$ cat src/rtl/shift_seq_pkg.sv
// ---------------------------------------------------------------------------
// shift_seq_pkg : opcodes, FSM state encoding and width helper for shift_seq_unit
// Revision: 1.0
// ---------------------------------------------------------------------------
`default_nettype none

package shift_seq_pkg;

  localparam logic [2:0] OP_NOP   = 3'd0;
  localparam logic [2:0] OP_LOAD  = 3'd1;
  localparam logic [2:0] OP_CLEAR = 3'd2;
  localparam logic [2:0] OP_SHL   = 3'd3;
  localparam logic [2:0] OP_SHR   = 3'd4;
  localparam logic [2:0] OP_ASR   = 3'd5;
  localparam logic [2:0] OP_ROL   = 3'd6;
  localparam logic [2:0] OP_ROR   = 3'd7;

  typedef enum logic [1:0] {
    ST_IDLE  = 2'd0,
    ST_SHIFT = 2'd1,
    ST_DONE  = 2'd2
  } state_t;

  // Width of the shift-amount field; never narrower than one bit
  function automatic int amt_width(input int n);
    return (n < 2) ? 1 : $clog2(n);
  endfunction

endpackage

`default_nettype wire

$ cat src/rtl/shift_seq_step.sv
// ---------------------------------------------------------------------------
// shift_seq_step : combinational single-bit step for SHL/SHR/ASR/ROL/ROR
// Revision: 1.0
// ---------------------------------------------------------------------------
`default_nettype none

module shift_seq_step
  import shift_seq_pkg::*;
#(
  parameter int N = 8
) (
  input  logic [N-1:0] i_data,
  input  logic [2:0]   i_op,
  input  logic         i_fill,
  output logic [N-1:0] o_data,
  output logic         o_carry
);

  always_comb begin
    o_data  = i_data;
    o_carry = 1'b0;
    case (i_op)
      OP_SHL: begin
        o_data  = {i_data[N-2:0], i_fill};
        o_carry = i_data[N-1];
      end
      OP_SHR: begin
        o_data  = {i_fill, i_data[N-1:1]};
        o_carry = i_data[0];
      end
      OP_ASR: begin
        o_data  = {i_data[N-1], i_data[N-1:1]};
        o_carry = i_data[0];
      end
      OP_ROL: begin
        o_data  = {i_data[N-2:0], i_data[N-1]};
        o_carry = i_data[N-1];
      end
      OP_ROR: begin
        o_data  = {i_data[0], i_data[N-1:1]};
        o_carry = i_data[0];
      end
      default: begin
        o_data  = i_data;
        o_carry = 1'b0;
      end
    endcase
  end

endmodule

`default_nettype wire

$ cat src/rtl/shift_seq_unit.sv
// ---------------------------------------------------------------------------
// shift_seq_unit : command-driven multi-cycle shifter with valid/ready and done.
// Optional macro SHIFT_SEQ_UNIT_SERIAL_IN_EN adds i_serial_in as SHL/SHR fill.
// Revision: 1.0
// ---------------------------------------------------------------------------
`default_nettype none

module shift_seq_unit
  import shift_seq_pkg::*;
#(
  parameter int N     = 8,
  parameter int AMT_W = amt_width(N)
) (
  input  logic             i_clk,
  input  logic             i_reset,
  input  logic             i_ce,
  input  logic             i_cmd_valid,
  output logic             o_cmd_ready,
  input  logic [2:0]       i_cmd_op,
  input  logic [AMT_W-1:0] i_cmd_amt,
  input  logic [N-1:0]     i_data,
`ifdef SHIFT_SEQ_UNIT_SERIAL_IN_EN
  input  logic             i_serial_in,
`endif
  output logic [N-1:0]     o_data,
  output logic             o_busy,
  output logic             o_done,
  output logic             o_carry
);

  state_t           r_state;
  state_t           w_state_next;
  logic [AMT_W-1:0] r_count;
  logic [AMT_W-1:0] w_count_next;
  logic [2:0]       r_op;
  logic [2:0]       w_op_next;
  logic [N-1:0]     r_data;
  logic [N-1:0]     w_data_next;
  logic             r_carry;
  logic             w_carry_next;
  logic             w_accept;
  logic             w_fill;
  logic [N-1:0]     w_step_data;
  logic             w_step_carry;

`ifdef SHIFT_SEQ_UNIT_SERIAL_IN_EN
  assign w_fill = i_serial_in;
`else
  assign w_fill = 1'b0;
`endif

  shift_seq_step #(
    .N (N)
  ) u_step (
    .i_data  (r_data),
    .i_op    (r_op),
    .i_fill  (w_fill),
    .o_data  (w_step_data),
    .o_carry (w_step_carry)
  );

  assign w_accept = i_cmd_valid && (r_state == ST_IDLE);

  always_comb begin
    w_state_next = r_state;
    w_count_next = r_count;
    w_op_next    = r_op;
    w_data_next  = r_data;
    w_carry_next = r_carry;
    case (r_state)
      ST_IDLE: begin
        if (w_accept) begin
          w_op_next    = i_cmd_op;
          w_state_next = ST_DONE;
          case (i_cmd_op)
            OP_NOP: ;
            OP_LOAD: begin
              w_data_next  = i_data;
              w_carry_next = 1'b0;
            end
            OP_CLEAR: begin
              w_data_next  = '0;
              w_carry_next = 1'b0;
            end
            default: begin
              // Zero-length shifts complete immediately with carry untouched
              if (i_cmd_amt != '0) begin
                w_state_next = ST_SHIFT;
                w_count_next = i_cmd_amt;
              end
            end
          endcase
        end
      end
      ST_SHIFT: begin
        w_data_next  = w_step_data;
        w_carry_next = w_step_carry;
        w_count_next = r_count - 1'b1;
        if (r_count == AMT_W'(1)) begin
          w_state_next = ST_DONE;
        end
      end
      ST_DONE: begin
        w_state_next = ST_IDLE;
      end
      default: begin
        w_state_next = ST_IDLE;
      end
    endcase
  end

  always_ff @(posedge i_clk) begin
    if (i_reset) begin
      r_state <= ST_IDLE;
      r_count <= '0;
      r_op    <= OP_NOP;
      r_data  <= '0;
      r_carry <= 1'b0;
    end else if (i_ce) begin
      r_state <= w_state_next;
      r_count <= w_count_next;
      r_op    <= w_op_next;
      r_data  <= w_data_next;
      r_carry <= w_carry_next;
    end
  end

  assign o_cmd_ready = (r_state == ST_IDLE);
  assign o_busy      = (r_state == ST_SHIFT);
  assign o_done      = (r_state == ST_DONE);
  assign o_data      = r_data;
  assign o_carry     = r_carry;

endmodule

`default_nettype wire

$ cat config.mk
export PLATFORM = ihp-sg13g2
export DESIGN_NAME = shift_seq_unit
export DESIGN_NICKNAME = d
export VERILOG_FILES = /design/src/rtl/shift_seq_pkg.sv /design/src/rtl/shift_seq_step.sv /design/src/rtl/shift_seq_unit.sv
export SDC_FILE = /design/constraint.sdc
export NUM_CORES = 1
export LEC_CHECK = 0
export ABC_AREA = 1
export BUFFER_PORTS_ARGS = -buffer_cell sg13g2_buf_2
export CAP_MARGIN = 20
export CORE_ASPECT_RATIO = 0.8
export CORE_UTILIZATION = 50
export CTS_CLUSTER_DIAMETER = 30
export DETAILED_ROUTE_END_ITERATION = 8
export GPL_TIMING_DRIVEN = 0
export PLACE_DENSITY = 0.73
export SLEW_MARGIN = 20
export SYNTH_ARGS = -nofsm -noshare
export SYNTH_HDL_FRONTEND = slang
export SYNTH_HIERARCHICAL = 1
export SYNTH_SLANG_ARGS = --single-unit
$ cat constraint.sdc
create_clock -name i_clk -period 3 [get_ports i_clk]
set_clock_uncertainty 0.05 [all_clocks]
set_input_delay 0.75 -clock i_clk [delete_from_list [all_inputs] [get_ports i_clk]]
set_output_delay 0.75 -clock i_clk [all_outputs]
set_load 0.005 [all_outputs]
Word level (Yosys, flattened, before mapping)

Index checks and enable logic that the tools add are counted.

Register bits after elaboration: 17
Latch bits: 0
Bits in writable memories: 0
Memory bits (read-only): 0
Input bits: 18
Logic and storage cells: 58
Memories kept: 0

Add/subtract/negate cells: 1
$mul: 0
Div/mod/pow operators: 0
Order comparisons: 0
Eq/ne operators: 19
Shift operators: 0
Mux-type cells: 17
Bitwise gates (word level): 0
Reductions and logical operators: 15

Operators with widths:

| kind                                                                  | number |
|---|---|
| 8-bit one-hot mux with 5 select lines                                 | 1 |
| 8-bit one-hot mux with 2 select lines                                 | 2 |
| 3-bit equality test, second input constant                            | 4 |
| 5-bit AND reduction                                                   | 2 |
| 3-bit two-way mux                                                     | 3 |
| 2-bit two-way mux                                                     | 4 |
| 8-bit two-way mux                                                     | 1 |
| 3-bit by 1-bit equality test with 1-bit output, second input constant | 2 |
| 3-bit by 2-bit equality test with 1-bit output, second input constant | 2 |
| 2-bit by 1-bit != test with 1-bit output, second input constant       | 3 |
| 2-bit != test, second input constant                                  | 3 |
| 6-bit by 1-bit != test with 1-bit output, second input constant       | 1 |
| 3-bit one-hot mux with 2 select lines                                 | 1 |
| 3-bit AND reduction                                                   | 2 |
| 6-bit AND reduction                                                   | 1 |
| 3-bit OR reduction                                                    | 2 |
| 5-bit by 1-bit != test with 1-bit output, second input constant       | 1 |
| 1-bit one-hot mux with 2 select lines                                 | 2 |
| 2-bit one-hot mux with 2 select lines                                 | 1 |
| 4-bit AND reduction                                                   | 1 |
| 2-bit OR reduction                                                    | 2 |
| 3-bit logical NOT                                                     | 1 |
| 3-bit by 1-bit != test with 1-bit output, second input constant       | 1 |
| 3-bit nonzero test                                                    | 1 |
| 7 further kinds                                                       | 8 |

Depth between registers and ports, before layout

Gate-level depths: netlist of run 1.

Depth after elaboration: 5
Gate-level depth with buffers: 9
Depth with buffers taken out: 9

Cells and area by module

The synthesis of run 1 kept the hierarchy.

By module, submodules not included:

| module         | instances | cells each | area an instance (um2) |
|---|---|---|---|
| shift_seq_unit | 1         | 162        | 1993.7 |
| shift_seq_step | 1         | 67         | 529.8 |

Worst setup path before layout of run 1

Ideal clock, no wire load.

Path type: in2reg
Start: in i_cmd_valid
End: reg r_data[0], in the netlist o_data[0]
Library setup time: 0.118 ns
Arrival: 1.208 ns
Required time: 2.832 ns
Slack: 1.624 ns
Stages: 6
Path buffers: 0
Cells stage by stage: inv_1 -> a21oi_2 -> nand2_1 -> nor2_2 -> nand2_1 -> nor2b_1

Cells in the longest elaborated chain, start to end: 3

Ends and longest elaborated chain:

| what                                                      | line                  | RTL |
|---|---|---|
| from (decl)                                               | shift_seq_unit.sv:17  | `input logic i_cmd_valid,` |
| 1-bit logical AND                                         | shift_seq_unit.sv:62  | `assign w_accept = i_cmd_valid && (r_state == ST_IDLE);` |
| 2-bit by 1-bit != test with 1-bit output (no source line) | n/a                   |  |
| 5-bit AND reduction (no source line)                      | n/a                   |  |
| to (signal assigned)                                      | shift_seq_unit.sv:123 | `r_data <= w_data_next;` |
| to (decl)                                                 | shift_seq_unit.sv:37  | `logic [N-1:0] r_data;` |

Every way passes these cells.
A chain may end at the register's enable or synchronous reset.

Worst setup path after layout of run 1

Start: reg r_state[0]
End: out o_busy

Cells in the longest elaborated chain, start to end: 1

Ends and longest elaborated chain:

| what                                           | line                  | RTL |
|---|---|---|
| from (decl)                                    | shift_seq_unit.sv:31  | `state_t r_state;` |
| from (signal assigned)                         | shift_seq_unit.sv:120 | `r_state <= w_state_next;` |
| 2-bit by 1-bit equality test with 1-bit output | shift_seq_unit.sv:129 | `assign o_busy = (r_state == ST_SHIFT);` |
| to (decl)                                      | shift_seq_unit.sv:26  | `output logic o_busy,` |

Every way passes these cells.

==> reports/results.tsv, run 1 <==
metric	value	unit
status	finished, final reports clean	
p_int	0.000455	W
p_sw	0.000154	W
grt_pass1_vias	1416	
coreArea	4760	µm²
first_pass_iters	4	
antenna_found_initial	0	
grt_max_degree	9	
synth_common_cells	63 x nand2_1, 31 x inv_1, 29 x nor2_1, 19 x nor2b_1, 17 x dfrbpq_1	
route.layer.metal2.wl	2390	µm
ys_warn_count	4	
maxSlewHeadroom	84.6	%
clkPwrFrac	20.4	%
crit_path_frequent_cell	buf_2	
worst_setup_path_end_kind	primary output	
drive_gt1_share	16.7	%
hold_violations	0	
arrival	0.85	ns
ioPinCount	30	
syn_area	2520	µm²
placementRows	16	
wl_metal4	84	µm
io_buffers	29	
p_sw_share	25.2	%
multi_input_area	1430	µm²
track_usage	6.69	%
dp.cells	280	
synth_top_area_share	33.0	%
cellLeakagePower	115	nW
finalNonFillerCells	288	
cts.sinks	17	
viasPerCell	5.05	
cts_resized	0	
cp.required	2.20	ns
synth_area_leaders	dfrbpq_1 33%, nand2_1 18%, nor2_1 8.3%	
hold_buffers	0	
clk_latency	0.19	ns
tightest_slew	0.385	ns
hold_path_class	register to register	
power	0.000609	W
synthToLayoutAreaGrowth	20.3	%
worstSetupStartpointType	register	
power_frac_comb	22.1	%
fmax	606	MHz
period_minus_slack	1.65	ns
critPathMaxFanout	6	
cts_setup_buffers	0	
synth_cells	229	
fin_nets	305	
tritoncts	built	
synthMostInstantiatedCell	nand2_1	
seq_area	833	µm²
synth-seq-area-share	33.0	%
path_cells	inv_1 -> nor2_2 -> buf_2 -> buf_2	
cts_inserted_buffers	5	
synth_top_area_cell	dfrbpq_1	
path_class	register to primary output	
setup_viol	0	
cts.path.max_buffers	2	
drv_fanout	0	
rsz0062_at_grt	false	
postSynthAreaPerCell	11.0	µm²
ant_nets	0	
gp_congestion	0.477	
synth_seq_cells	17	
synthFlopType	dfrbpq_1	
max_cap_viol_count	0	
initial_core_util	53.0	%
p_seq_share	57.5	%
die_area	11300	µm²
drt_iter0_drc	92	
gr-total-overflow	0	
place_hpwl	4040	µm
drt_wl_total	5130	µm
post_drt_wl_per_cell	17.8	µm
die_y	98.5	µm
taps	0	
drc	0	
die-width	114	µm
peakVddDrop	1.90	mV
h-tree-depth	2	
fin_crit_sh	55.0	%
clock-root-buffer	buf_4	
fin_tns_setup	0	ns
wl_metal3	2650	µm
fill_cells	295	
grt_pass1_wl	8200	µm
p_per_area	200	nW/µm²
ys_types	22	
path_clk_slew	0.04	ns
vias	1454	
antennaDiodeCount	0	
slowest_stage	dfrbpq_1	
slowest_delay	0.25	ns
final_max_slew_viol_count	0	
## final timing paths
check / start / to / slack, ns / cells past startpoint
max: r_state[0] / o_busy / 1.35 / 4
min: o_carry / o_carry / 0.26 / 2
max reg2reg: r_op[2] / o_data[7] / 1.60 / 10
min reg2reg: o_carry / o_carry / 0.26 / 2
## flip-flops by register name (all words and copies together) (netlist names)
name	cells
o_carry	1
o_data	8
r_count	3
r_op	3
r_state	2
## power groups by stage
| stage | sequential [W] | combinational [W] | clock [W] |
|---|---|---|---|
| after floorplan | 0.000349 | 0.0000914 | 0 |
| final | 0.000350 | 0.000134 | 0.000124 |
| after global routing | 0.000352 | 0.000153 | 0.000137 |
| after CTS | 0.000350 | 0.000134 | 0.000127 |
| after global placement | 0.000354 | 0.000130 | 0 |
| after detailed placement | 0.000353 | 0.000134 | 0 |
## layer usage
metal	vias up	track usage [%]	part of all wire [%]
Metal3	25	12.1	52
Metal2	604	14.9	47
Metal4	0	0	1.6
Metal5	-	0	0
Metal1	825	-	-
## layout by cell type (no fill, tap or decap)
cell type,count
nand2b_1,2
dfrbpq_1,17
nand2_1,63
buf_4,6
buf_1,8
nand2_2,4
buf_8,1
nor2_1,29
tiehi,17
a22oi_1,8
nor2b_1,19
inv_4,1
tielo,1
a21oi_2,1
nor3_1,8
buf_2,30
nor2_2,4
nand3_1,16
inv_1,34
o21ai_1,6
a21oi_1,12
inv_2,1
## per-stage QoR
| step | setup WS (ns) | util (%) | instance area [µm²] | hold WS [ns] |
|---|---|---|---|---|
| 2_1_floorplan | 1.62 | - | 2640 | 0.243 |
| 3_3_place_gp | 1.42 | 61.0 | 2900 | 0.246 |
| 3_5_place_dp | 1.35 | 61.9 | 2950 | 0.254 |
| 4_1_cts | 1.34 | 63.8 | 3040 | 0.264 |
| 5_1_grt | 1.27 | 63.8 | 3040 | 0.300 |
| 6_report | 1.35 | 63.8 | 3040 | 0.259 |
## worst max-delay path: cells and delay by family, from the launching register on
family / cells / cell delay, ns
and+or+nand+nor: 1 / 0.12
buffers and inverters: 3 / 0.29
DFF: 1 / 0.25
## logic make-up (layout without fill, tap and decap cells)
kind of cell	count (synthesis)	count (layout)	synth area share [%]
flip-flops	17	17	33.0
AO/OA/AOI/OAI	27	27	10.5
other	2	18	0.575
AND/OR/NAND/NOR	145	145	46.1
buffers and inverters	38	81	9.85
## final cells by class
| cell class | instances | share of cell area (%) |
|---|---|---|
| Buffer | 5 | 2.03 |
| Clock buffer | 5 | 2.39 |
| Clock inverter | 3 | 0.538 |
| Inverter | 33 | 6.16 |
| Multi-Input combinational cell | 172 | 47.0 |
| Sequential cell | 17 | 27.4 |
| Tie cell | 18 | 4.30 |
| Timing Repair Buffer | 35 | 10.1 |
(Power assumes the default switching activity.)
==> inputs of run 2 (changes only) <==
Settings changed: ABC_AREA 1 to 0, PLACE_DENSITY 0.73 to 0.75.
Clock period 3 ns to 1.3 ns, I/O delays scaled along.
==> run 2 against run 1 <==
  * Worst setup slack worse by 1.3 ns
  * Register-to-register slack lost 1.5 ns
  * First-iteration DRC count is 9.8% higher
  * Cell count down 5.2%
==> reports/results.tsv, run 2 <==
metric	value	unit	change
hold_path_class	register to register		
synthToLayoutAreaGrowth	25.8	%	
drv_fanout	0		unchanged
worstSetupStartpointType	register		
taps	0		unchanged
final_common_cell	buf_2		
maxSlewHeadroom	86.3	%	+1.7 points
synth_common_cells	26 x a21oi_1, 17 x dfrbpq_1, 16 x nor3_1, 16 x o21ai_1, 14 x inv_1		
place_hpwl	4890	µm	+21%
postSynthAreaPerCell	13.3	µm²	+21%
antenna_found_initial	0		unchanged
drt_wl_total	6380	µm	+24%
final_util	64.7	%	+0.91 points
synth_cells	204		-11%
h-tree-depth	2		unchanged
drc	0		unchanged
vias	1636		+13%
final_cell_mix	38 x buf_2, 26 x a21oi_1, 17 x inv_1, 17 x tiehi, 16 x o21ai_1		
grt_pass1_wl	9730	µm	+19%
fin_crit_sh	96.1	%	
placementRows	17		+1
arrival	0.87	ns	+0.02 ns
period_minus_slack	1.25	ns	
coreArea	5270	µm²	+11%
track_usage	7.07	%	+0.38 points
first_pass_iters	4		unchanged
synthFlopType	dfrbpq_1		
io_buffers	28		-3.4%
gp_congestion	0.476		-0.13%
synth_seq_cells	17		unchanged
syn_area	2710	µm²	+7.5%
ff2ff_setup_slack	0.08	ns	-1.52 ns
slowest_stage	dfrbpq_2		
ant_nets	0		unchanged
grt_max_degree	9		unchanged
status	finished, final reports clean		
cts_inserted_buffers	5		unchanged
initial_core_util	51.4	%	-1.6 points
fin_nets	290		-4.9%
clk_latency	0.19	ns	about the same
die-width	117	µm	+2.6%
die_y	101	µm	+2.4%
cts.path.max_buffers	2		unchanged
die_area	11800	µm²	+5.0%
critPathMaxFanout	8		+2
hold_violations	0		unchanged
post_drt_wl_per_cell	23.4	µm	+31%
cellLeakagePower	133	nW	+17%
peakVddDrop	3.36	mV	+77%
synth_area_leaders	dfrbpq_1 31%, a21oi_1 8.7%, a221oi_1 5.4%		
synth_top_area_cell	dfrbpq_1		
drt_iter0_drc	101		+9.8%
route.layer.metal2.wl	3320	µm	+39%
cts.sinks	17		unchanged
synthMostInstantiatedCell	a21oi_1		
synth-seq-area-share	30.7	%	-2.3 points
final_max_slew_viol_count	0		unchanged
max_cap_viol_count	0		unchanged
fmax	800	MHz	
tightest_slew	0.344	ns	-0.0416 ns
gr-total-overflow	0		unchanged
ioPinCount	30		unchanged
tritoncts	built		
wl_metal4	167	µm	+99%
viasPerCell	5.99		+19%
p_per_area	417	nW/µm²	+110%
wl_metal3	2870	µm	+8.5%
placed_cell_area	3180	µm²	+8.1%
grt_pass1_vias	1631		+15%
hold_buffers	0		unchanged
setup_viol	0		unchanged
cp.required	0.93	ns	-1.27 ns
slowest_delay	0.19	ns	-0.06 ns
path_clk_slew	0.04	ns	about the same
path_class	register to primary output		
clock-root-buffer	buf_4		
drive_gt1_share	24.2	%	+7.5 points
antennaDiodeCount	0		unchanged
ys_warn_count	4		unchanged
fin_area	3410	µm²	+12%
largest_reg_flops	8		unchanged
synth_top_area_share	30.7	%	-2.3 points
ys_types	30		+36%
worst_setup_path_end_kind	primary output		
path_cells	buf_8 -> buf_4 -> buf_2 -> buf_8 -> nor2_1 -> buf_2		
run 2: cell count changes after synthesis, sizes merged, moves of 8 or more:
cell	change
o21ai	+10
a221oi	+10
nor2	-24
nand3	-12
a21oi	+14
and2	+9
nand2	-54
nor3	+8
buf	+10
nor4	+8
inv	-19
run 2: cell type report:
cell class	count	area (µm²)
Buffer	15	238
Clock buffer	5	72.6
Clock inverter	3	16.3
Fill cell	299	1860
Inverter	14	76.2
Multi-Input combinational cell	156	1600
Sequential cell	17	840
Tie cell	19	138
Timing Repair Buffer	44	426
run 2: power breakdown:
group	internal (W)	switching, W
registers	0.000756	0.0000322
logic	0.000175	0.000183
clock network	0.000148	0.000128
run 2: path summary, 6_finish.rpt:
kind,start,to,cells past startpoint
setup / recovery,r_state[0],o_done,6
hold / removal,o_carry,o_carry,2
setup reg to reg,r_op[0],o_data[1],9
hold reg to reg,o_carry,o_carry,2
run 2: critical path: cells and delay by family (launching register included):
kind,cells,cell delay (ns)
simple gates,1,0.06
buf+inv,5,0.44
flops,1,0.19
run 2: through the flow:
stage | instances | TNS (ns) | setup slack (ns) | power, W | hold slack [ns]
after CTS | 271 | 0 | 0.00370 | 0.00140 | 0.274
after global routing | 273 | -0.0234 | -0.0234 | 0.00149 | 0.286
after detailed placement | 262 | -1.32 | -0.143 | 0.00112 | 0.263
after global placement | 249 | 0 | 0.0381 | 0.00110 | 0.246
after floorplan | 221 | 0 | 0.254 | 0.00101 | 0.237
final | 273 | 0 | 0.0501 | 0.00142 | 0.262
run 2: cells by family after synthesis:
logic type	count (synthesis)	synth area share (%)
muxes	5	3.34
AOI/OAI and AO/OA	57	21.7
and+or+nand+nor	92	31.2
other	2	0.535
buffers and inverters	29	11.5
DFF	17	30.7
xor gates and xnor gates	2	1.07
run 2: timing repair:
action                     4_1_cts  5_1_grt
pin swaps                        0        6
setup endpoints to repair       15       14
resized for setup                8       16
setup buffers                    1        2
run 2: routing by layer:
metal	track usage, %	up-vias	part of all wire [%]
Metal5	0.0914	-	0.28
Metal4	0.0394	2	2.6
Metal3	12.4	38	45
Metal2	16.2	743	52
Metal1	-	853	-
==> inputs of run 3 (changes only) <==
Settings changed: CELL_PAD_IN_SITES_DETAIL_PLACEMENT from default to 0, CELL_PAD_IN_SITES_GLOBAL_PLACEMENT from default to 1, CORE_UTILIZATION 50 to 39, PLACE_DENSITY 0.75 to 0.77.
==> run 3 against run 2 <==
  * Sequential power about the same
  * Routed wire length up 1.9%
  * Global-route usage down 0.77 points
  * Register-to-register slack worse by 0.02 ns
  * Power up 1.0%
  * Largest cell class unchanged
  * Highest routed layer is now Metal4
==> reports/results.tsv, run 3 (synthesis gave the netlist of run 2 again) <==
metric	value	unit	change
status	finished, final reports clean		
hold_violations	0		unchanged
first_pass_iters	4		unchanged
worstSetupStartpointType	register		
peakVddDrop	3.92	mV	+16%
fin_area	3410	µm²	-0.11%
wl_metal4	143	µm	-14%
drc	0		unchanged
cp.required	1.32	ns	+0.39 ns
grt_pass1_wl	9890	µm	+1.6%
fmax	805	MHz	+0.58%
placed_cell_area	3180	µm²	unchanged
cts_inserted_buffers	5		unchanged
final_common_cell	buf_2		
post_drt_wl_per_cell	23.9	µm	+2.3%
whs	0.280	ns	+0.0188 ns
place_hpwl	5080	µm	+3.9%
worstRegToRegCells	10		+1
drv_fanout	0		unchanged
gp_congestion	0.475		-0.21%
hold_path_class	input port to register		
drive_gt1_share	24.3	%	+0.089 points
arrival	1.26	ns	+0.39 ns
dp.cells	262		unchanged
clock-root-buffer	buf_4		
h-tree-depth	2		unchanged
setup_viol	0		unchanged
initial_core_util	40.8	%	-11 points
track_usage	6.30	%	-0.77 points
tritoncts	built		
critPathMaxFanout	8		unchanged
largest_reg_flops	8		unchanged
coreArea	6650	µm²	+26%
vias	1616		-1.2%
route.layer.metal2.wl	3120	µm	-6.1%
antenna_found_initial	0		unchanged
antennaDiodeCount	0		unchanged
tightest_slew	0.339	ns	-0.00453 ns
placementRows	19		+2
fin_crit_sh	95.6	%	-0.55 points
hold_path_depth	3		+1
viasPerCell	5.94		-0.86%
die_y	110	µm	+8.6%
final_util	51.2	%	-13 points
worst_setup_path_end_kind	register		
drt_iter0_drc	41		-59%
ant_nets	0		unchanged
cts.path.max_buffers	2		unchanged
p_per_area	422	nW/µm²	+1.1%
taps	0		unchanged
fin_nets	289		-0.34%
ioPinCount	30		unchanged
period_minus_slack	1.24	ns	-0.00717 ns
clk_latency	0.19	ns	about the same
synthToLayoutAreaGrowth	25.6	%	
gr-total-overflow	0		unchanged
path_class	register to register		
wl_metal3	3240	µm	+13%
final_cell_mix	36 x buf_2, 26 x a21oi_1, 17 x inv_1, 17 x tiehi, 16 x o21ai_1		
fill_cells	405		+35%
io_buffers	28		unchanged
die_area	14100	µm²	+19%
finalNonFillerCells	272		-0.37%
max_cap_viol_count	0		unchanged
highest_layer	Metal4		
drt_wl_total	6500	µm	+1.9%
die-width	128	µm	+9.3%
maxSlewHeadroom	86.5	%	+0.18 points
cts.sinks	17		unchanged
grt_max_degree	9		unchanged
grt_pass1_vias	1603		-1.7%
cellLeakagePower	219	nW	+64%
final_max_slew_viol_count	0		unchanged
path_clk_slew	0.04	ns	about the same
[run 3: changes by cell type in the layout (fill, tap and decap cells not counted)]
cell,delta
buf_16,-1
buf_2,-2
buf_8,+2
dfrbpq_1,+1
dfrbpq_2,-1
nor2b_1,-1
nor2b_2,+1
nor4_1,-1
nor4_2,+1
[run 3: report_power, final]
part / switching [W] / internal (W) / total, W
Sequential: 0.0000327 / 0.000755 / 0.000788
Combinational: 0.000182 / 0.000176 / 0.000358
Clock: 0.000144 / 0.000148 / 0.000292
Total: 0.000358 / 0.00108 / 0.00144
[run 3: stage by stage]
| step | setup slack (ns) | power [W] | TNS (ns) |
|---|---|---|---|
| 2_1_floorplan | 0.254 | 0.00101 | 0 |
| 3_3_place_gp | 0.0227 | 0.00111 | 0 |
| 3_5_place_dp | -0.174 | 0.00112 | -1.75 |
| 4_1_cts | 0.00144 | 0.00142 | 0 |
| 5_1_grt | -0.00752 | 0.00151 | -0.00752 |
| 6_report | 0.0573 | 0.00144 | 0 |
[run 3: metal layers]
metal | vias up | track usage (%)
Metal1 | 853 | -
Metal2 | 730 | 13.5
Metal3 | 33 | 11.7
Metal4 | 0 | 0.131
Metal5 | - | 0
[run 3: worst max-delay path: stages (launching register included)]
cell and delay [ns]:
dfrbpq_1 0.21, buf_8 0.09, buf_8 0.07, buf_2 0.11, nor2b_1 0.15, a21oi_1 0.09, o21ai_1 0.05, nor2b_1 0.06
and2_1 0.08, nor4_2 0.09, nor3_1 0.06
[run 3: final timing paths]
check | slack (ns) | endpoint | startpoint
setup / recovery | 0.06 | o_data[3] | r_op[2]
hold / removal | 0.28 | r_op[2] | i_cmd_op[2]
setup reg to reg | 0.06 | o_data[3] | r_op[2]
hold reg to reg | 0.28 | r_count[2] | r_count[2]
[run 3: cell type report]
type / instances / area, µm² / area share [%]
multi-input cells: 156 / 1620 / 47.5
clock inverters: 3 / 16.3 / 0.479
inverters: 14 / 76.2 / 2.24
flip-flops and latches: 17 / 838 / 24.6
repair buffers: 44 / 441 / 12.9
plain buffers: 14 / 207 / 6.07
tie cells: 19 / 138 / 4.05
clock buffers: 5 / 72.6 / 2.13
[run 3: timing repair]
action,in CTS,in global routing
setup endpoints to repair,15,15
hold buffers,0,0
gates resized for setup,11,16
pin swaps,2,8
setup buffers,1,2
